### src/rtl/key_search_pkg.sv
// Shared types and defaults for the RC4 key search scheduler and its round-robin arbiter.
// Optional performance counters in the top are enabled by defining KEY_SEARCH_PERF_CNT_EN.
package key_search_pkg;

    localparam int KEY_WIDTH_DEFAULT = 24;
    localparam logic [KEY_WIDTH_DEFAULT-1:0] KEY_MAX_DEFAULT = 24'h3FFFFF;

    typedef logic [KEY_WIDTH_DEFAULT-1:0] key_t;

    typedef enum logic [2:0] {
        IDLE,
        DISPATCH,
        RUN,
        FOUND,
        EXHAUSTED
    } sched_state_t;

    // Index width that stays legal for a single-core build.
    function automatic int idx_width(input int n);
        return (n > 1) ? $clog2(n) : 1;
    endfunction

endpackage

### src/rtl/key_search_scheduler_rr_arbiter.sv
// Combinational round-robin arbiter: picks one requester starting at i_rr_ptr;
// priority requesters (cores reporting a good key) pre-empt plain requesters.
module rr_arbiter
    import key_search_pkg::*;
#(
    parameter int N  = 4,
    parameter int IW = idx_width(N)
) (
    input  logic [N-1:0]  i_req,
    input  logic [N-1:0]  i_pri_req,
    input  logic [IW-1:0] i_rr_ptr,
    output logic [N-1:0]  o_grant,
    output logic [IW-1:0] o_grant_idx,
    output logic          o_grant_valid
);

    logic [N-1:0] w_pool;
    int           w_idx;

    assign w_pool = (|i_pri_req) ? i_pri_req : i_req;

    always_comb begin
        o_grant       = '0;
        o_grant_idx   = '0;
        o_grant_valid = 1'b0;
        w_idx         = 0;
        for (int k = 0; k < N; k++) begin
            w_idx = int'(i_rr_ptr) + k;
            if (w_idx >= N) begin
                w_idx = w_idx - N;
            end
            if (!o_grant_valid && w_pool[w_idx]) begin
                o_grant_valid  = 1'b1;
                o_grant_idx    = IW'(w_idx);
                o_grant[w_idx] = 1'b1;
            end
        end
    end

endmodule

### src/rtl/key_search_scheduler.sv
// Schedules the 24-bit RC4 key search over NUM_CORES decryption cores.
// Define KEY_SEARCH_PERF_CNT_EN to add the keys_tested / search_cycles counters.
module key_search_scheduler
    import key_search_pkg::*;
#(
    parameter int                   NUM_CORES = 4,
    parameter int                   KEY_WIDTH = KEY_WIDTH_DEFAULT,
    parameter logic [KEY_WIDTH-1:0] KEY_MAX   = KEY_WIDTH'(KEY_MAX_DEFAULT)
) (
    input  logic                           clk,
    input  logic                           reset,
    input  logic                           start,
    input  logic [NUM_CORES-1:0]           core_done,
    input  logic [NUM_CORES-1:0]           core_ok,
    output logic [NUM_CORES*KEY_WIDTH-1:0] core_key,
    output logic [NUM_CORES-1:0]           core_new_key,
    output logic                           busy,
    output logic                           found,
    output logic                           exhausted,
    output logic [KEY_WIDTH-1:0]           found_key,
    output logic [idx_width(NUM_CORES)-1:0] found_core
`ifdef KEY_SEARCH_PERF_CNT_EN
    ,
    output logic [KEY_WIDTH:0]             keys_tested,
    output logic [31:0]                    search_cycles
`endif
);

    localparam int IW = idx_width(NUM_CORES);

    sched_state_t           r_state, w_state_next;
    logic [KEY_WIDTH:0]     r_next_key;
    logic [IW-1:0]          r_disp_idx, r_rr_ptr, r_found_core;
    logic [NUM_CORES-1:0]   r_retired, r_new_key, r_block;
    logic [KEY_WIDTH-1:0]   r_core_key [NUM_CORES];
    logic [KEY_WIDTH-1:0]   r_found_key;

    logic [NUM_CORES-1:0]   w_req, w_pri_req, w_grant;
    logic [IW-1:0]          w_grant_idx, w_target_idx;
    logic                   w_grant_valid, w_keys_left, w_launch;
    logic                   w_assign, w_retire, w_verdict, w_latch_found;

    // A core is not eligible during its new-key pulse or the cycle after,
    // giving it time to drop the stale done level.
    assign w_req       = core_done & ~r_retired & ~r_new_key & ~r_block
                         & {NUM_CORES{r_state == RUN}};
    assign w_pri_req   = w_req & core_ok;
    assign w_keys_left = (r_next_key <= {1'b0, KEY_MAX});

    rr_arbiter #(.N(NUM_CORES), .IW(IW)) u_arb (
        .i_req         (w_req),
        .i_pri_req     (w_pri_req),
        .i_rr_ptr      (r_rr_ptr),
        .o_grant       (w_grant),
        .o_grant_idx   (w_grant_idx),
        .o_grant_valid (w_grant_valid)
    );

    always_comb begin
        w_state_next  = r_state;
        w_launch      = 1'b0;
        w_assign      = 1'b0;
        w_retire      = 1'b0;
        w_verdict     = 1'b0;
        w_latch_found = 1'b0;
        w_target_idx  = r_disp_idx;
        case (r_state)
            IDLE, FOUND, EXHAUSTED: begin
                if (start) begin
                    w_launch     = 1'b1;
                    w_state_next = DISPATCH;
                end
            end
            DISPATCH: begin
                w_assign = w_keys_left;
                w_retire = !w_keys_left;
                if (r_disp_idx == IW'(NUM_CORES - 1)) begin
                    w_state_next = RUN;
                end
            end
            RUN: begin
                if (&r_retired) begin
                    w_state_next = EXHAUSTED;
                end else if (w_grant_valid) begin
                    w_verdict    = 1'b1;
                    w_target_idx = w_grant_idx;
                    if (|(w_grant & core_ok)) begin
                        w_latch_found = 1'b1;
                        w_state_next  = FOUND;
                    end else begin
                        w_assign = w_keys_left;
                        w_retire = !w_keys_left;
                    end
                end
            end
            default: w_state_next = IDLE;
        endcase
    end

    always_ff @(posedge clk or negedge reset) begin
        if (!reset) begin
            r_state      <= IDLE;
            r_next_key   <= '0;
            r_disp_idx   <= '0;
            r_rr_ptr     <= '0;
            r_retired    <= '0;
            r_new_key    <= '0;
            r_block      <= '0;
            r_found_key  <= '0;
            r_found_core <= '0;
            for (int i = 0; i < NUM_CORES; i++) begin
                r_core_key[i] <= '0;
            end
        end else begin
            r_state   <= w_state_next;
            r_new_key <= '0;
            r_block   <= r_new_key;
            if (w_launch) begin
                r_next_key <= '0;
                r_retired  <= '0;
                r_disp_idx <= '0;
            end
            if (r_state == DISPATCH) begin
                r_disp_idx <= r_disp_idx + 1'b1;
            end
            if (w_assign) begin
                r_core_key[w_target_idx] <= r_next_key[KEY_WIDTH-1:0];
                r_new_key[w_target_idx]  <= 1'b1;
                r_next_key               <= r_next_key + 1'b1;
            end
            if (w_retire) begin
                r_retired[w_target_idx] <= 1'b1;
            end
            if (w_verdict) begin
                r_rr_ptr <= (w_grant_idx == IW'(NUM_CORES - 1)) ? '0 : w_grant_idx + 1'b1;
            end
            if (w_latch_found) begin
                r_found_key  <= r_core_key[w_grant_idx];
                r_found_core <= w_grant_idx;
            end
        end
    end

    for (genvar gi = 0; gi < NUM_CORES; gi++) begin : g_key_out
        assign core_key[gi*KEY_WIDTH +: KEY_WIDTH] = r_core_key[gi];
    end

    assign core_new_key = r_new_key;
    assign busy         = (r_state == DISPATCH) || (r_state == RUN);
    assign found        = (r_state == FOUND);
    assign exhausted    = (r_state == EXHAUSTED);
    assign found_key    = r_found_key;
    assign found_core   = r_found_core;

`ifdef KEY_SEARCH_PERF_CNT_EN
    logic [KEY_WIDTH:0] r_keys_tested;
    logic [31:0]        r_search_cycles;

    always_ff @(posedge clk or negedge reset) begin
        if (!reset) begin
            r_keys_tested   <= '0;
            r_search_cycles <= '0;
        end else if (w_launch) begin
            r_keys_tested   <= '0;
            r_search_cycles <= '0;
        end else begin
            if (w_verdict) begin
                r_keys_tested <= r_keys_tested + 1'b1;
            end
            if (busy && (r_search_cycles != 32'hFFFF_FFFF)) begin
                r_search_cycles <= r_search_cycles + 1'b1;
            end
        end
    end

    assign keys_tested   = r_keys_tested;
    assign search_cycles = r_search_cycles;
`endif

endmodule
### config.mk
export PLATFORM = ihp-sg13g2
export DESIGN_NAME = key_search_scheduler
export DESIGN_NICKNAME = d
export VERILOG_FILES = /design/src/rtl/key_search_pkg.sv /design/src/rtl/key_search_scheduler_rr_arbiter.sv /design/src/rtl/key_search_scheduler.sv
export SDC_FILE = /design/constraint.sdc
export NUM_CORES = 1
export LEC_CHECK = 0
export BUFFER_PORTS_ARGS = -buffer_cell sg13g2_buf_2
export CORE_ASPECT_RATIO = 1.1
export CORE_UTILIZATION = 23
export CTS_BUF_LIST = sg13g2_buf_16
export CTS_CLUSTER_SIZE = 5
export DETAILED_ROUTE_END_ITERATION = 6
export HOLD_SLACK_MARGIN = 0.12
export PLACE_DENSITY = 0.44
export SLEW_MARGIN = 20
export SYNTH_ARGS = -nofsm -noshare
export SYNTH_HDL_FRONTEND = slang
export SYNTH_SLANG_ARGS = --single-unit
### constraint.sdc
create_clock -name clk -period 2.1 [get_ports clk]
set_input_delay 0.315 -clock clk [delete_from_list [all_inputs] [get_ports clk]]
set_output_delay 0.315 -clock clk [all_outputs]
set_load 0.005 [all_outputs]
### ihp-sg13g2_excerpts/config.mk
# From ihp-sg13g2/config.mk (excerpt)
# The design's config.mk overrides what is set with ?=.
export DONT_USE_CELLS += \
sg13g2_lgcp_1 \
sg13g2_sighold \
sg13g2_slgcp_1 \
sg13g2_dfrbp_2
export IO_PLACER_V ?= Metal2
export IO_PLACER_H ?= Metal3
export MIN_ROUTING_LAYER    ?= Metal2
export MAX_ROUTING_LAYER    ?= Metal5
### ihp-sg13g2_excerpts/tech.lef
# From ihp-sg13g2/lef/sg13g2_tech.lef (excerpt)
LAYER Metal1
  TYPE ROUTING ;
  DIRECTION HORIZONTAL ;
  PITCH 0.42 ;
  WIDTH 0.16 ;
END Metal1
LAYER Metal2
  TYPE ROUTING ;
  DIRECTION VERTICAL ;
  PITCH 0.48 ;
  WIDTH 0.20 ;
END Metal2
LAYER Metal3
  TYPE ROUTING ;
  DIRECTION HORIZONTAL ;
  PITCH 0.42 ;
  WIDTH 0.20 ;
END Metal3
LAYER Metal4
  TYPE ROUTING ;
  DIRECTION VERTICAL ;
  PITCH 0.48 ;
  WIDTH 0.20 ;
END Metal4
LAYER Metal5
  TYPE ROUTING ;
  DIRECTION HORIZONTAL ;
  PITCH 0.42 ;
  WIDTH 0.20 ;
END Metal5
# From ihp-sg13g2/lef/sg13g2_stdcell.lef (excerpt)
SITE CoreSite
  CLASS CORE ;
  SIZE 0.48 BY 3.78 ;
END CoreSite
### ihp-sg13g2_excerpts/setRC.tcl
# From ihp-sg13g2/setRC.tcl (excerpt)
# Resistance in kohm and capacitance in pF, per um of wire. Final timing uses extracted values instead.
set_layer_rc -layer Metal2 -resistance 2.53519E-03 -capacitance 1.69121E-04
set_layer_rc -layer Metal3 -resistance 1.54329E-03 -capacitance 1.82832E-04
set_layer_rc -layer Metal4 -resistance 6.31424E-04 -capacitance 1.66454E-04
set_layer_rc -layer Metal5 -resistance 6.84051E-04 -capacitance 8.57431E-05
set_wire_rc -signal -resistance 2.07259E-03 -capacitance 1.73072E-04
set_wire_rc -clock -resistance 2.48603E-03 -capacitance 1.44812E-04
### ihp-sg13g2_excerpts/cells.lib
/* Parts of the Liberty data used for synthesis and timing (excerpt, values as in the source). It
   holds, for a selection of cell families, the type with the most instances after synthesis (run
   1). Some cells of the worst setup path after layout (run 1) are included. Delay tables are given
   for some arcs of that path, cut to the rows and columns near its slews and loads. Everything else
   is left out. */
/* ihp-sg13g2/lib/sg13g2_stdcell_typ_1p20V_25C.lib */
library (sg13g2_stdcell_typ_1p20V_25C) {
  delay_model : table_lookup;
  capacitive_load_unit (1,pf);
  leakage_power_unit : "1pW";
  time_unit : "1ns";
  voltage_unit : "1V";
  nom_temperature : 25;
  nom_voltage : 1.2;
  operating_conditions (sg13g2_stdcell_typ_1p20V_25C) {
    process : 1;
    temperature : 25;
    voltage : 1.2;
  }
  lu_table_template (TIMING_DELAY_7x7ds1) {
    variable_1 : input_net_transition;
    variable_2 : total_output_net_capacitance;
  }
  cell (sg13g2_and3_1) {
    area : 12.7008;
    pin (X) {
      direction : "output";
      function : "(A*B*C)";
      max_capacitance : 0.3;
      timing () {
        related_pin : "C";
        timing_sense : positive_unate;
        timing_type : combinational;
        cell_fall (TIMING_DELAY_7x7ds1) {
          index_1 ("0.0966, 0.174, 0.3294");
          index_2 ("0.001, 0.0234");
          values ( \
            "0.107598, 0.167", \
            "0.133672, 0.194448", \
            "0.171955, 0.236009" \
          );
        }
      }
    }
    pin (A) {
      direction : "input";
      capacitance : 0.00253572;
      rise_capacitance : 0.0025286;
      fall_capacitance : 0.00254283;
    }
    pin (B) {
      direction : "input";
      capacitance : 0.00251441;
      rise_capacitance : 0.00255653;
      fall_capacitance : 0.00247229;
    }
    pin (C) {
      direction : "input";
      capacitance : 0.00252248;
      rise_capacitance : 0.00257661;
      fall_capacitance : 0.00246835;
    }
  }
  cell (sg13g2_buf_1) {
    area : 7.2576;
    cell_leakage_power : 110.317;
    pin (X) {
      direction : "output";
      function : "A";
      max_capacitance : 0.3;
    }
    pin (A) {
      direction : "input";
      capacitance : 0.00226339;
      rise_capacitance : 0.00229273;
      fall_capacitance : 0.00223405;
    }
  }
  cell (sg13g2_dfrbpq_1) {
    area : 48.9888;
    cell_leakage_power : 510.516;
    pin (Q) {
      direction : "output";
      function : "IQ";
      max_capacitance : 0.3;
      timing () {
        related_pin : "CLK";
        timing_sense : non_unate;
        timing_type : rising_edge;
        cell_fall (TIMING_DELAY_7x7ds1) {
          index_1 ("0.0186, 0.0966");
          index_2 ("0.001, 0.0234");
          values ( \
            "0.154285, 0.209118", \
            "0.191894, 0.246853" \
          );
        }
      }
    }
    pin (CLK) {
      direction : "input";
      capacitance : 0.00276968;
      rise_capacitance : 0.00296935;
      fall_capacitance : 0.00253673;
    }
    pin (D) {
      direction : "input";
      capacitance : 0.00141962;
      rise_capacitance : 0.00140953;
      fall_capacitance : 0.00142972;
    }
    pin (RESET_B) {
      direction : "input";
      capacitance : 0.00508666;
      rise_capacitance : 0.00509659;
      fall_capacitance : 0.00507838;
    }
    ff (IQ,IQN) {
      clear : "RESET_B'";
      clocked_on : "CLK";
      next_state : "D";
    }
  }
  cell (sg13g2_mux2_1) {
    area : 18.144;
    cell_leakage_power : 246.339;
    pin (X) {
      direction : "output";
      function : "(!S*A0)+(S*A1)";
      max_capacitance : 0.3;
    }
    pin (A0) {
      direction : "input";
      capacitance : 0.00278055;
      rise_capacitance : 0.00282301;
      fall_capacitance : 0.00273808;
    }
    pin (A1) {
      direction : "input";
      capacitance : 0.00288461;
      rise_capacitance : 0.0029269;
      fall_capacitance : 0.00284232;
    }
    pin (S) {
      direction : "input";
      capacitance : 0.00505031;
      rise_capacitance : 0.00509659;
      fall_capacitance : 0.00500403;
    }
  }
  cell (sg13g2_nand4_1) {
    area : 10.8864;
    pin (Y) {
      direction : "output";
      function : "!(A*B*C*D)";
      max_capacitance : 0.3;
      timing () {
        related_pin : "B";
        timing_sense : negative_unate;
        timing_type : combinational;
        cell_fall (TIMING_DELAY_7x7ds1) {
          index_1 ("0.0966, 0.174");
          index_2 ("0.001, 0.0234, 0.039");
          values ( \
            "0.0971045, 0.281225, 0.404159", \
            "0.115536, 0.311595, 0.435433" \
          );
        }
      }
    }
    pin (A) {
      direction : "input";
      capacitance : 0.00287103;
      rise_capacitance : 0.00290247;
      fall_capacitance : 0.00283958;
    }
    pin (B) {
      direction : "input";
      capacitance : 0.00301034;
      rise_capacitance : 0.00310698;
      fall_capacitance : 0.00291369;
    }
    pin (C) {
      direction : "input";
      capacitance : 0.00302907;
      rise_capacitance : 0.00313842;
      fall_capacitance : 0.00291972;
    }
    pin (D) {
      direction : "input";
      capacitance : 0.00299934;
      rise_capacitance : 0.00312127;
      fall_capacitance : 0.00287742;
    }
  }
  cell (sg13g2_nor4_1) {
    area : 10.8864;
    pin (Y) {
      direction : "output";
      function : "!(A+B+C+D)";
      max_capacitance : 0.3;
      timing () {
        related_pin : "C";
        timing_sense : negative_unate;
        timing_type : combinational;
        cell_rise (TIMING_DELAY_7x7ds1) {
          index_1 ("0.0966, 0.174, 0.3294");
          index_2 ("0.001, 0.0234");
          values ( \
            "0.121566, 0.390387", \
            "0.138547, 0.414868", \
            "0.163263, 0.464243" \
          );
        }
      }
    }
    pin (A) {
      direction : "input";
      capacitance : 0.00298675;
      rise_capacitance : 0.0029524;
      fall_capacitance : 0.00302109;
    }
    pin (B) {
      direction : "input";
      capacitance : 0.003003;
      rise_capacitance : 0.00299387;
      fall_capacitance : 0.00301212;
    }
    pin (C) {
      direction : "input";
      capacitance : 0.00297233;
      rise_capacitance : 0.00298617;
      fall_capacitance : 0.00295848;
    }
    pin (D) {
      direction : "input";
      capacitance : 0.00283259;
      rise_capacitance : 0.00292446;
      fall_capacitance : 0.00274073;
    }
  }
  cell (sg13g2_o21ai_1) {
    area : 9.072;
    cell_leakage_power : 126.64;
    pin (Y) {
      direction : "output";
      function : "!((A1+A2)*B1)";
      max_capacitance : 0.3;
    }
    pin (A1) {
      direction : "input";
      capacitance : 0.00337155;
      rise_capacitance : 0.00346418;
      fall_capacitance : 0.00327892;
    }
    pin (A2) {
      direction : "input";
      capacitance : 0.0033406;
      rise_capacitance : 0.00352754;
      fall_capacitance : 0.00315366;
    }
    pin (B1) {
      direction : "input";
      capacitance : 0.00320963;
      rise_capacitance : 0.00329962;
      fall_capacitance : 0.00311964;
    }
  }
  cell (sg13g2_or4_1) {
    area : 14.5152;
    pin (X) {
      direction : "output";
      function : "(A+B+C+D)";
      max_capacitance : 0.3;
      timing () {
        related_pin : "B";
        timing_sense : positive_unate;
        timing_type : combinational;
        cell_rise (TIMING_DELAY_7x7ds1) {
          index_1 ("0.174, 0.3294");
          index_2 ("0.0234, 0.039");
          values ( \
            "0.206272, 0.250108", \
            "0.250115, 0.293567" \
          );
        }
      }
    }
    pin (A) {
      direction : "input";
      capacitance : 0.00258785;
      rise_capacitance : 0.00260102;
      fall_capacitance : 0.00257468;
    }
    pin (B) {
      direction : "input";
      capacitance : 0.00249715;
      rise_capacitance : 0.00253225;
      fall_capacitance : 0.00246206;
    }
    pin (C) {
      direction : "input";
      capacitance : 0.00246439;
      rise_capacitance : 0.00251537;
      fall_capacitance : 0.00241342;
    }
    pin (D) {
      direction : "input";
      capacitance : 0.00238229;
      rise_capacitance : 0.00248657;
      fall_capacitance : 0.00227801;
    }
  }
}
# [Use of the excerpt's cells after synthesis (run 1)]
[synth_cell_usage] cell="dfrbpq_1" count=159 total_area_um2=7789.2
[synth_cell_usage] cell="mux2_1" count=93 total_area_um2=1687.4
[synth_cell_usage] cell="o21ai_1" count=92 total_area_um2=834.6
[synth_cell_usage] cell="buf_1" count=58 total_area_um2=420.9
[synth_cell_usage] cell="and3_1" count=23 total_area_um2=292.1
[synth_cell_usage] cell="nand4_1" count=10 total_area_um2=108.9
[synth_cell_usage] cell="nor4_1" count=7 total_area_um2=76.2
[synth_cell_usage] cell="or4_1" count=2 total_area_um2=29.0
[synth_cell_usage] cell="types not in the excerpt (26)" count=310 total_area_um2=3031.4
[synth_cell_usage] cell="all cells" count=754 total_area_um2=14269.8

# [Worst setup path after layout (run 1), arc by arc]
# With extracted wires. A load is pins plus wire; the timer also models wire resistance, so a delay can differ from the table's value at that load.
[layout_path_start] kind="reg-to-reg" launch_clock_arrival_ns=0.2846
[layout_path_arcs] cell="dfrbpq_1" pins="CLK to Q" edge_in_out="rise to fall" wire_delay_in_ns=0.0000 input_transition_ns=0.0195 fanout=3 output_load_pF=0.0171 arc_delay_ns=0.1939
[layout_path_arcs] cell="nand2b_1" pins="A_N to Y" edge_in_out="fall to fall" wire_delay_in_ns=0.0002 input_transition_ns=0.0602 fanout=4 output_load_pF=0.0233 arc_delay_ns=0.1754
[layout_path_arcs] cell="nor4_1" pins="C to Y" edge_in_out="fall to rise" wire_delay_in_ns=0.0002 input_transition_ns=0.1417 fanout=2 output_load_pF=0.0096 arc_delay_ns=0.2360
[layout_path_arcs] cell="or4_1" pins="B to X" edge_in_out="rise to rise" wire_delay_in_ns=0.0001 input_transition_ns=0.2190 fanout=5 output_load_pF=0.0336 arc_delay_ns=0.2472
[layout_path_arcs] cell="nand3_1" pins="A to Y" edge_in_out="rise to fall" wire_delay_in_ns=0.0008 input_transition_ns=0.1442 fanout=2 output_load_pF=0.0124 arc_delay_ns=0.1606
[layout_path_arcs] cell="and3_1" pins="C to X" edge_in_out="fall to fall" wire_delay_in_ns=0.0002 input_transition_ns=0.1374 fanout=2 output_load_pF=0.0099 arc_delay_ns=0.1453
[layout_path_arcs] cell="a22oi_1" pins="A2 to Y" edge_in_out="fall to rise" wire_delay_in_ns=0.0001 input_transition_ns=0.0436 fanout=3 output_load_pF=0.0136 arc_delay_ns=0.1452
[layout_path_arcs] cell="nand4_1" pins="B to Y" edge_in_out="rise to fall" wire_delay_in_ns=0.0002 input_transition_ns=0.1492 fanout=2 output_load_pF=0.0119 arc_delay_ns=0.2034
[layout_path_arcs] cell="buf_4" pins="A to X" edge_in_out="fall to fall" wire_delay_in_ns=0.0001 input_transition_ns=0.1696 fanout=3 output_load_pF=0.0221 arc_delay_ns=0.1382
[layout_path_arcs] cell="buf_1" pins="A to X" edge_in_out="fall to fall" wire_delay_in_ns=0.0006 input_transition_ns=0.0362 fanout=2 output_load_pF=0.0189 arc_delay_ns=0.1043
[layout_path_arcs] cell="mux2_1" pins="S to X" edge_in_out="fall to rise" wire_delay_in_ns=0.0003 input_transition_ns=0.0668 fanout=1 output_load_pF=0.0022 arc_delay_ns=0.1400
[layout_capture] arrival_time_ns=2.1768 required_ns=2.2673 setup_slack_ns=0.0905

==> qor_table.md, run 1 <==
| Step | Metric | Reported |
|---|---|---|
| placed design | Number of buffers added on ports | 134 |
| routing | Post-detailed-route via-to-cell ratio | 6.234 |
| logic synthesis | Syn Std Cell Area | 0.01427 mm2 |
| global routing | Grt ovf | 0 |
| power | Leakage | 2.790 uW |
| placed design | Placed insts | 940 |
| setup path | Slowest CP cell | sg13g2_or4_1 |
| finish | Final standard cell count with taps included and fillers excluded | 1,001 |
| sta | Final setup margin | 0.09047 ns |
| die | Initial Util | 0.2341 |
| finish | Most frequent cells in the layout | 158 x sg13g2_dfrbpq_1, 158 x sg13g2_buf_2, 97 x sg13g2_buf_1 |
| global routing | Maximum number of pins on one net before global-route repair | 17 |
| routing | Detailed-routed wire length on Metal4 | 262 um |
| logic synthesis | Post-synthesis cell count | 754 |
| sta | Max_slew headroom | 0.8597 |
| global routing | Number of antenna violations at the first check in global routing | 0 |
| status | Run status | complete, but fails checks |
| logic synthesis | Count of distinct cell types in the synthesized netlist | 34 |
| sta | Max Fclk | 497.6 MHz |
| sta | Period utilization | 0.9569 |
| global routing | First-pass GRT wire length | 53.43 mm |
| worst hold path | Min-Delay Path Depth | 3 |
| finish | Growth of design area from synthesis to finish | 28.88% |
| die | Number of rows in the core area | 68 |
| routing | Initial drt markers | 253 |
| clocking | H-tree level count | 5 |
| logic synthesis | Number of warnings issued by yosys | 1 |
| clocking | Clock tree from TritonCTS | done |
| routing | Post-detailed-route wirelength per cell | 36.49 um |
| power | Power Density | 694.0 mW/mm2 |
| clocking | Clock net sink count | 159 |
| finish | Final Net Count | 1,013 |
| clocking | Maximum clock path buffer count | 3 |
| clocking | Number of buffers inserted by hold repair at cts | 0 |
| worst hold path | Worst min path class | input pin to flip-flop |
| setup path | Highest cell delay on the worst timing path | 0.25 ns |
| sta | Final setup violation count | 0 |
| routing | DRC violations left | 0 |
| logic synthesis | Sequential cell area fraction in the yosys report | 0.5459 |
| sta | Number of pins with negative max-slew slack in the final report | 0 |
| routing | Wire length on Metal2 | 18.46 mm |
| die | Core Region | 0.06095 mm2 |
| placed design | Routability Congestion | 0.5185 |
| die | Boundary Pins | 140 |
| routing | Metal3 wirelength from detailed routing | 17.81 mm |
| sta | Pins over their fanout limit | 1 |
| status | Violated checks | max-fanout violations |
| setup path | Count of cells along the worst register-to-register path | 10 |
| placed design | Hpwl dp | 28.15 mm |
| die | Tap cells | 0 |
| setup path | Register-to-register setup slack | 0.09 ns |
| sta | Post-route clock skew | 0.005852 ns |
| setup path | Data arrival time at the worst-slack endpoint | 2.18 ns |
| die | Horizontal die dimension | 272.5 um |
| die | Die ar. | 0.08073 mm2 |
| global routing | Aggregate global-route resource usage | 0.05879 |
| logic synthesis | Total of flip-flops plus latches after synthesis | 159 |
| routing | DRT Pass-1 Iters | 4 |
| setup path | Cell chain of the critical path | nand2b_1 > nor4_1 > or4_1 > nand3_1 > and3_1 > a22oi_1 > nand4_1 > buf_4 > buf_1 > mux2_1 |
| finish | Total inserted antenna cells | 0 |
| sta | Actual slew at the worst max-slew pin | 0.3518 ns |
| power | Maximum VDD drop | 16,450 uV |
| routing | Total Routed Length | 36.53 mm |
| setup path | Data required time of the worst path | 2.27 ns |
| logic synthesis | Most common flop cell mapped by yosys | sg13g2_dfrbpq_1 |
| placed design | Worst slack, placed | -0.03887 ns |
| clocking | Cell chosen for the clock root | sg13g2_buf_16 |
| setup path | Startpoint class of the critical path | flip-flop |
| routing | Overall via count from detail_route | 6,240 |
| finish | Fraction of final layout cells with drive strength greater than 1 | 0.2438 |
| routing | Post-DRT Antenna Nets | 0 |
| clocking | Number of clock buffers inserted by TritonCTS | 49 |
| die | Die span in y | 296.2 um |
| sta | Setup Total Neg Slack | 0 ns |
| sta | Clock period minus final worst setup slack | 2.010 ns |
| setup path | Crit. End Element | flip-flop |
| sta | Final number of hold-violating endpoints | 0 |
| global routing | Number of global-route vias before repair | 6,952 |
| setup path | Maximum fanout along the worst path | 5 |
| logic synthesis | Mean instance size in the synthesized netlist | 18.93 um2 |
| clocking | CTS clk-pin slew, worst paths | 0.02 ns |
| clocking | Later-pin clock latency in the skew report | 0.29 ns |
| run | Max Cap Violations | 0 |
| setup path | CP Class | flip-flop to flip-flop |
timing repair:
| action | 4_1_cts | 5_1_grt |
|---|---|---|
| setup buffers | 0 | 11 |
| endpoints found under the setup margin | 0 | 91 |
| gates resized for setup | 0 | 12 |
where the power goes:
group	internal, uW	switching [uW]
logic	1510	1440
registers	4900	308
clock network	3380	1230
total	9780	2980
layout make-up:
class | instances | area, um2
sequential | 159 | 7791
inverter | 35 | 190.5
timing repair buffer | 277 | 2584
multi-input combinational | 475 | 5561
clock buffer | 49 | 2223
tie | 5 | 36.29
fill | 4008 | 42560
clock inverter | 1 | 5.443
cells in the mapped netlist (all sizes together), types with 10 or more instances:
| cell | count | share of area |
|---|---|---|
| a21oi | 33 | 0.021 |
| nor2 | 28 | 0.014 |
| nand3 | 33 | 0.021 |
| nand4 | 10 | 0.0076 |
| and2 | 21 | 0.013 |
| inv | 35 | 0.013 |
| and3 | 24 | 0.021 |
| dfrbpq | 159 | 0.55 |
| nand3b | 29 | 0.026 |
| a22oi | 11 | 0.0084 |
| nor4 | 11 | 0.011 |
| buf | 84 | 0.053 |
| nand2 | 34 | 0.018 |
| a221oi | 15 | 0.015 |
| mux2 | 93 | 0.12 |
| o21ai | 92 | 0.058 |
registers in the layout (all words and copies together), names as in the netlist:
name	count
found_core	2
r_next_key	23
found_key	23
core_key	92
core_new_key	4
r_state	3
r_disp_idx	2
r_block	4
r_retired	4
r_rr_ptr	2
stage by stage:
stage | power (uW) | hold WS [ns] | utilization | instance area (um2)
finish | 12760 | 0.2227 | 0.3017 | 18390
CTS | 12830 | 0.1879 | 0.2994 | 18250
global route | 13320 | 0.1947 | 0.3017 | 18390
detailed placement | 8192 | 0.2250 | 0.2628 | 16020
global placement | 8202 | 0.2214 | 0.2627 | 16010
floorplan | 6913 | 0.2078 | - | 14300
worst paths after layout:
| path | startpoint | end |
|---|---|---|
| max | core_new_key[3] | core_key[0] |
| min | start | r_state[0] |
| max reg2reg | core_new_key[3] | core_key[0] |
| min reg2reg | core_new_key[0] | r_block[0] |
| max in group asynchronous | reset | found_key[18] |
| min in group asynchronous | reset | core_key[79] |
critical path: cells and delay by family (launching register included):
family          cells  cell delay [ns]
compound gates      1             0.15
buf+inv             2             0.24
flops               1             0.19
mux                 1             0.14
simple gates        6             1.18
metal layers:
| layer | GRT usage | share of wire |
|---|---|---|
| Metal4 | 0.0003628 | 0.0072 |
| Metal5 | 0 | 0 |
| Metal3 | 0.1051 | 0.49 |
| Metal2 | 0.1314 | 0.51 |
logic make-up after synthesis:
group | after synthesis | synth area share
AOI/OAI and AO/OA | 159 | 0.1102
xor gates and xnor gates | 2 | 0.002034
other | 1 | 0.0005086
DFF | 159 | 0.5459
buffers and inverters | 119 | 0.06675
and+or+nand+nor | 221 | 0.1564
muxes | 93 | 0.1182
(Power assumes the default switching activity.)
==> run 2, diff against run 1 <==
--- a/config.mk
+++ b/config.mk
@@ -7,12 +7,12 @@
 export LEC_CHECK = 0
 export BUFFER_PORTS_ARGS = -buffer_cell sg13g2_buf_2
 export CORE_ASPECT_RATIO = 1.1
-export CORE_UTILIZATION = 23
+export CORE_UTILIZATION = 50
 export CTS_BUF_LIST = sg13g2_buf_16
 export CTS_CLUSTER_SIZE = 5
 export DETAILED_ROUTE_END_ITERATION = 6
 export HOLD_SLACK_MARGIN = 0.12
-export PLACE_DENSITY = 0.44
+export PLACE_DENSITY = 0.79
 export SLEW_MARGIN = 20
 export SYNTH_ARGS = -nofsm -noshare
 export SYNTH_HDL_FRONTEND = slang
==> run 2 against run 1 <==
The run still ends with max-fanout violations unresolved. Worst hold slack got worse by 0.0026 ns. First-iteration DRC count increased by 51%. Sequential cell count is the same. Fmax decreased by 1.5%. Cell area increased by 0.41%. Routed wire length shrank 13%. Clock power hardly changed. Register-to-register slack got worse by 0.03 ns. Global-route usage is 4.3 points higher. Highest routed layer is now Metal5.
==> qor_table.md, run 2 (synthesized netlist as in run 1, its figures left out) <==
| Step | Metric | Reported | Change |
|---|---|---|---|
| die | Tap cells | 0 | unchanged |
| routing | Total Routed Length | 31.95 mm | -13% |
| global routing | Number of global-route vias before repair | 6,548 | -5.8% |
| clocking | CTS clk-pin slew, worst paths | 0.02 ns | about the same |
| global routing | Maximum number of pins on one net before global-route repair | 17 | unchanged |
| die | Boundary Pins | 140 | unchanged |
| sta | Post-route clock skew | 0.01702 ns | +0.01117 ns |
| sta | Final setup violation count | 0 | unchanged |
| routing | Post-detailed-route wirelength per cell | 31.86 um | -13% |
| run | Max Cap Violations | 0 | unchanged |
| die | Number of rows in the core area | 46 | -32% |
| status | Run status | complete, but fails checks |  |
| sta | Period utilization | 0.9711 | +0.01422 |
| clocking | H-tree level count | 5 | unchanged |
| clocking | Cell chosen for the clock root | sg13g2_buf_16 |  |
| sta | Max_slew headroom | 0.8651 | +0.005442 |
| power | Total power | 12,820 uW | +0.42% |
| worst hold path | Worst min path class | flip-flop to flip-flop |  |
| placed design | Hpwl dp | 23.36 mm | -17% |
| placed design | Instance area at placement | 0.01600 mm2 | -0.10% |
| power | Power Density | 694.0 mW/mm2 | about the same |
| sta | Max Fclk | 490.3 MHz | -1.5% |
| finish | Most frequent cells in the layout | 157 x sg13g2_dfrbpq_1, 153 x sg13g2_buf_2, 102 x sg13g2_buf_1 |  |
| finish | Growth of design area from synthesis to finish | 29.41% |  |
| sta | Number of pins with negative max-slew slack in the final report | 0 | unchanged |
| power | Leakage | 0.7572 uW | -73% |
| routing | Initial drt markers | 383 | +51% |
| die | Core Region | 0.02796 mm2 | -54% |
| routing | DRT Pass-1 Iters | 4 | unchanged |
| sta | Setup Total Neg Slack | 0 ns | unchanged |
| routing | Overall via count from detail_route | 6,576 | +5.4% |
| global routing | Aggregate global-route resource usage | 0.1019 | +0.04306 |
| setup path | End of the worst register-to-register path | core_key[60] |  |
| clocking | Number of buffers inserted by hold repair at cts | 0 | unchanged |
| setup path | Count of cells along the worst register-to-register path | 12 | +2 |
| setup path | CP startpoint | r_retired[1] |  |
| finish | Fraction of final layout cells with drive strength greater than 1 | 0.2413 | -0.002480 |
| setup path | Worst reg2reg startpoint | r_retired[1] |  |
| status | Violated checks | max-fanout violations |  |
| clocking | Later-pin clock latency in the skew report | 0.29 ns | about the same |
| routing | Post-detailed-route via-to-cell ratio | 6.556 | +5.2% |
| setup path | Data arrival time at the worst-slack endpoint | 2.21 ns | +0.03 ns |
| finish | Filler cell count in the final layout | 1,261 | -69% |
| power | Maximum VDD drop | 12,310 uV | -25% |
| sta | Pins over their fanout limit | 1 | unchanged |
| setup path | Register-to-register setup slack | 0.06 ns | -0.03 ns |
| clocking | Maximum clock path buffer count | 3 | unchanged |
| routing | DRC violations left | 0 | unchanged |
| setup path | Crit. End Element | flip-flop |  |
| placed design | Worst slack, placed | -0.1909 ns | -0.1521 ns |
| placed design | Routability Congestion | 0.5399 | +4.1% |
| global routing | First-pass GRT wire length | 48.24 mm | -9.7% |
| sta | Actual slew at the worst max-slew pin | 0.3382 ns | -0.01364 ns |
| die | Horizontal die dimension | 196.1 um | -28% |
| global routing | Number of antenna violations at the first check in global routing | 0 | unchanged |
| finish | Max reg flops | 92 | unchanged |
| finish | Commonest non-fill, non-tap cell in the layout | sg13g2_dfrbpq_1 |  |
| setup path | Maximum fanout along the worst path | 8 | +3 |
| finish | Final standard cell area without fillers | 0.01847 mm2 | +0.41% |
| finish | Total inserted antenna cells | 0 | unchanged |
| setup path | Data required time of the worst path | 2.27 ns | about the same |
| setup path | Startpoint class of the critical path | flip-flop |  |
| placed design | Number of buffers added on ports | 134 | unchanged |
| sta | Final setup margin | 0.06061 ns | -0.02986 ns |
| die | Die ar. | 0.04160 mm2 | -48% |
| sta | Clock period minus final worst setup slack | 2.039 ns | +0.02986 ns |
| setup path | CP Class | flip-flop to flip-flop |  |
| clocking | Clock net sink count | 159 | unchanged |
| clocking | Number of clock buffers inserted by TritonCTS | 49 | unchanged |
| sta | Final number of hold-violating endpoints | 0 | unchanged |
| clocking | Clock tree from TritonCTS | done |  |
| die | Initial Util | 0.5104 | +0.2762 |
| global routing | Grt ovf | 0 | unchanged |
| routing | Post-DRT Antenna Nets | 0 | unchanged |
| die | Die span in y | 212.2 um | -28% |
| setup path | Last element of the critical path | core_key[60] |  |
| finish | Final Net Count | 1,015 | +0.20% |
## run 2: final cells by class
class                           instances  area [um2]  area share
Timing Repair Buffer                  279        2660      0.1440
Sequential cell                       159        7793      0.4220
Inverter                               35       190.5     0.01032
Clock buffer                           49        2223      0.1204
Clock inverter                          1       5.443   0.0002948
Tie cell                                5       36.29    0.001965
Multi-Input combinational cell        475        5559      0.3010
## run 2: report_power, final
part           switching (uW)  internal (uW)
registers                 285           4900
clock network            1210           3380
logic                    1460           1590
total                    2950           9860
## run 2: how the worst min path moves through the flow
stage / to / startpoint / cells after the start
detailed placement: r_block[0] / core_new_key[0] / 0
floorplan: r_block[3] / core_new_key[3] / 0
finish: r_block[1] / core_new_key[1] / 0
global route: r_state[0] / start / 3
CTS: r_state[0] / start / 3
global placement: r_block[1] / core_new_key[1] / 0
## run 2: worst max-delay path, stage by stage, from the launching register on
cell and delay (ns):
sg13g2_dfrbpq_1 0.19, sg13g2_or2_1 0.16, sg13g2_nor4_2 0.15, sg13g2_nand4_1 0.19, sg13g2_buf_1 0.12, sg13g2_a221oi_1 0.23
sg13g2_a21o_1 0.19, sg13g2_o21ai_1 0.11, sg13g2_nand4_1 0.10, sg13g2_buf_1 0.09, sg13g2_buf_4 0.09, sg13g2_buf_4 0.14
sg13g2_mux2_1 0.18
## run 2: per-stage QoR
stage	cells	hold slack [ns]	util
finish	1003	0.2201	0.6605
global route	1003	0.1826	0.6605
CTS	987	0.1984	0.6530
detailed placement	936	0.2150	0.5724
global placement	936	0.2080	0.5724
floorplan	758	0.2078	-
## run 2: metal layers
layer   up-vias  wire, um  part of all wire  global-route usage
Metal1     3277         -                 -                   -
Metal2     3110     17100              0.54              0.2608
Metal3      186     13850              0.43              0.1572
Metal4        3       963             0.030            0.001179
Metal5        -        41            0.0013                   0
## run 2: what timing repair did
item,CTS,global route
setup endpoints to repair,2,90
setup buffers,1,17
pin swaps,1,16
gates resized for setup,1,11
==> run 3, diff against run 2 <==
--- a/config.mk
+++ b/config.mk
@@ -6,13 +6,15 @@
 export NUM_CORES = 1
 export LEC_CHECK = 0
 export BUFFER_PORTS_ARGS = -buffer_cell sg13g2_buf_2
+export CELL_PAD_IN_SITES_DETAIL_PLACEMENT = 0
+export CELL_PAD_IN_SITES_GLOBAL_PLACEMENT = 1
 export CORE_ASPECT_RATIO = 1.1
-export CORE_UTILIZATION = 50
+export CORE_UTILIZATION = 46
 export CTS_BUF_LIST = sg13g2_buf_16
 export CTS_CLUSTER_SIZE = 5
 export DETAILED_ROUTE_END_ITERATION = 6
 export HOLD_SLACK_MARGIN = 0.12
-export PLACE_DENSITY = 0.79
+export PLACE_DENSITY = 0.87
 export SLEW_MARGIN = 20
 export SYNTH_ARGS = -nofsm -noshare
 export SYNTH_HDL_FRONTEND = slang
==> run 3 against run 2 <==
Register-to-register slack better by 0.02 ns. Largest power group unchanged. Largest cell class unchanged. Sequential cell count stayed put. The flow still finishes with violations (max-fanout violations). Clock-buffer cell count unchanged. Worst setup slack improved by 0.017 ns.
==> qor_table.md, run 3 (synthesized netlist as in run 1, its figures left out) <==
| Step | Metric | Reported | Change |
|---|---|---|---|
| setup path | Maximum fanout along the worst path | 7 | -1 |
| sta | Final setup violation count | 0 | unchanged |
| finish | Fraction of final layout cells with drive strength greater than 1 | 0.2405 | -0.0007572 |
| setup path | Register-to-register setup slack | 0.08 ns | +0.02 ns |
| finish | Commonest non-fill, non-tap cell in the layout | sg13g2_dfrbpq_1 |  |
| global routing | Number of antenna violations at the first check in global routing | 0 | unchanged |
| setup path | CP startpoint | r_state[0] |  |
| routing | Total Routed Length | 31.95 mm | about the same |
| global routing | First-pass GRT wire length | 48.67 mm | +0.90% |
| power | Sequential group share of total power | 0.411 | +0.007 |
| clocking | Clock tree from TritonCTS | done |  |
| setup path | Number of stages on the worst setup path | 12 | unchanged |
| power | Power Internal | 9727 uW | -1.4% |
| sta | Final setup margin | 0.07744 ns | +0.01683 ns |
| clocking | Later-pin clock latency in the skew report | 0.29 ns | about the same |
| global routing | Grt ovf | 0 | unchanged |
| die | Horizontal die dimension | 202.9 um | +3.5% |
| sta | Actual slew at the worst max-slew pin | 0.3073 ns | -0.03091 ns |
| placed design | Hpwl dp | 24.20 mm | +3.6% |
| power | Portion of total power attributed to combinational logic | 0.227 | -0.011 |
| routing | Wire length on Metal2 | 16.84 mm | -1.5% |
| die | Die ar. | 0.04459 mm2 | +7.2% |
| sta | Clock period minus final worst setup slack | 2.023 ns | -0.01683 ns |
| setup path | Last element of the critical path | found_key[12] |  |
| finish | Post-route core utilization | 0.6043 | -0.05613 |
| status | Run status | complete, but fails checks |  |
| finish | Most frequent cells in the layout | 157 x sg13g2_dfrbpq_1, 150 x sg13g2_buf_2, 105 x sg13g2_buf_1 |  |
| die | Die span in y | 219.7 um | +3.6% |
| routing | Post-DRT Antenna Nets | 0 | unchanged |
| run | Max Cap Violations | 0 | unchanged |
| worst hold path | Worst min path class | input pin to flip-flop |  |
| placed design | Worst slack, placed | -0.1687 ns | +0.02224 ns |
| setup path | End of the worst register-to-register path | found_key[12] |  |
| setup path | CP delay by family, top | simple AND/OR/NAND/NOR gates |  |
| finish | Total inserted antenna cells | 0 | unchanged |
| clocking | H-tree level count | 5 | unchanged |
| global routing | Aggregate global-route resource usage | 0.09567 | -0.006185 |
| die | Initial Util | 0.4695 | -0.04089 |
| routing | Metal3 wirelength from detailed routing | 13.82 mm | -0.25% |
| routing | DRC violations left | 0 | unchanged |
| placed design | Number of buffers added on ports | 134 | unchanged |
| sta | Period utilization | 0.9631 | -0.008016 |
| clocking | Cell chosen for the clock root | sg13g2_buf_16 |  |
| clocking | Clock net sink count | 159 | unchanged |
| global routing | Number of global-route vias before repair | 6,689 | +2.2% |
| finish | Max reg flops | 92 | unchanged |
| global routing | Maximum number of pins on one net before global-route repair | 17 | unchanged |
| setup path | Count of cells along the worst register-to-register path | 12 | unchanged |
| sta | Post-route clock skew | 0.004827 ns | -0.01220 ns |
| clocking | CTS clk-pin slew, worst paths | 0.02 ns | about the same |
| sta | Final number of hold-violating endpoints | 0 | unchanged |
| setup path | Startpoint class of the critical path | flip-flop |  |
| sta | Max Fclk | 494.4 MHz | +0.83% |
| placed design | Routability Congestion | 0.5350 | -0.91% |
| power | Maximum VDD drop | 15,070 uV | +22% |
| die | Boundary Pins | 140 | unchanged |
| setup path | Highest cell delay on the worst timing path | 0.21 ns | -0.02 ns |
| sta | Pins over their fanout limit | 1 | unchanged |
| power | Power Density | 687.9 mW/mm2 | -0.88% |
| power | Fraction of power spent switching nets | 0.2301 | about the same |
| finish | Growth of design area from synthesis to finish | 28.72% |  |
| setup path | Data arrival time at the worst-slack endpoint | 2.18 ns | -0.03 ns |
| setup path | Cell chain of the critical path | nand2b_2 > nor4_2 > nand4_1 > and2_2 > a22oi_1 > buf_2 > buf_16 > buf_1 > buf_2 > nand3b_1 > o21ai_1 > a221oi_1 |  |
| die | Number of rows in the core area | 48 | +4.3% |
| routing | Overall via count from detail_route | 6,503 | -1.1% |
| setup path | Crit. End Element | flip-flop |  |
| routing | Detailed-routed wire length on Metal4 | 1.275 mm | +32% |
| setup path | Slowest CP cell | sg13g2_dfrbpq_2 |  |
| setup path | Number of buffers and inverters on the critical path | 4 | unchanged |
| routing | Post-detailed-route via-to-cell ratio | 6.490 | -1.0% |
| status | Violated checks | max-fanout violations |  |
| finish | Final Net Count | 1,014 | -0.099% |
| die | Tap cells | 0 | unchanged |
| power | Switching Power | 2908 uW | -1.5% |
| sta | Number of pins with negative max-slew slack in the final report | 0 | unchanged |
| clocking | Number of buffers inserted by hold repair at cts | 0 | unchanged |
| die | Core Region | 0.03039 mm2 | +8.7% |
| clocking | Number of clock buffers inserted by TritonCTS | 49 | unchanged |
| setup path | CP Class | flip-flop to flip-flop |  |
| finish | Final standard cell count with taps included and fillers excluded | 1,002 | -0.10% |
| sta | Fin Hold WS | 0.2219 ns | +0.001825 ns |
| setup path | Data required time of the worst path | 2.25 ns | -0.02 ns |
| setup path | Most used cell along the critical path | sg13g2_buf_2 |  |
| routing | Post-detailed-route wirelength per cell | 31.88 um | about the same |
| sta | Max_slew headroom | 0.8775 | +0.01233 |
| setup path | Worst reg2reg startpoint | r_state[0] |  |
| clocking | Maximum clock path buffer count | 3 | unchanged |
| routing | DRT Pass-1 Iters | 5 | +1 |
| power | Leakage | 0.9093 uW | +20% |
| routing | Initial drt markers | 358 | -6.5% |
| power | Clock share of power | 0.362 | +0.004 |
| placed design | Placed insts | 940 | +0.43% |
## run 3: cell types whose count changed in the layout (fill, tap and decap cells not counted), moves of 2 or more
cell and delta:
sg13g2_buf_1 +3, sg13g2_buf_2 -3, sg13g2_nand2b_2 -2, sg13g2_buf_4 +3
sg13g2_nand2b_1 +2, sg13g2_buf_8 -2, sg13g2_and2_1 -2, sg13g2_and2_2 +2
sg13g2_buf_16 -2
## run 3: area by class of cell
type                    count  area (um2)
clock buffers              49        2223
clock inverters             1       5.443
fillers                  1489       12030
inverters                  35       190.5
multi-input cells         475        5561
flip-flops and latches    159        7793
tie cells                   5       36.29
repair buffers            278        2560
## run 3: timing repair
action,4_1_cts,5_1_grt
setup buffers,0,12
endpoints found under the setup margin,4,100
gates resized for setup,2,19
pin swaps,0,12
## run 3: power groups by stage
stage	Combinational, uW	Clock, uW	Sequential [uW]
final	2870	4580	5190
after global routing	3120	4720	5250
after CTS	2840	4580	5190
after detailed placement	2810	0	5210
after global placement	2770	0	5210
after floorplan	1820	0	5090
## run 3: layer usage
metal | part of all wire | up-vias | GRT usage
Metal1 | - | 3279 | -
Metal2 | 0.53 | 3040 | 0.2450
Metal3 | 0.43 | 180 | 0.1471
Metal4 | 0.040 | 4 | 0.002221
Metal5 | 0.00025 | - | 0
## run 3: worst min path at each step
stage / start / endpoint / slack (ns) / cells past startpoint
floorplan: core_new_key[3] / r_block[3] / 0.21 / 0
finish: start / r_state[0] / 0.22 / 3
CTS: start / r_state[0] / 0.21 / 3
global route: start / r_state[0] / 0.20 / 3
detailed placement: core_new_key[1] / r_block[1] / 0.22 / 0
global placement: core_new_key[1] / r_block[1] / 0.21 / 0
## run 3: stage by stage
stage / total power [uW] / cell area [um2] / setup TNS (ns)
final: 12640 / 18370 / 0
after global routing: 13080 / 18370 / -0.1306
after CTS: 12610 / 18210 / 0
after detailed placement: 8024 / 15970 / -1.243
after global placement: 7985 / 15960 / 0
after floorplan: 6913 / 14300 / 0
## run 3: worst register-to-register path, delay by kind of cell (launching register included)
| family | cells | stage delay, ns |
|---|---|---|
| simple gates | 5 | 0.81 |
| buf+inv | 4 | 0.54 |
| compound gates | 3 | 0.34 |
| flops | 1 | 0.21 |
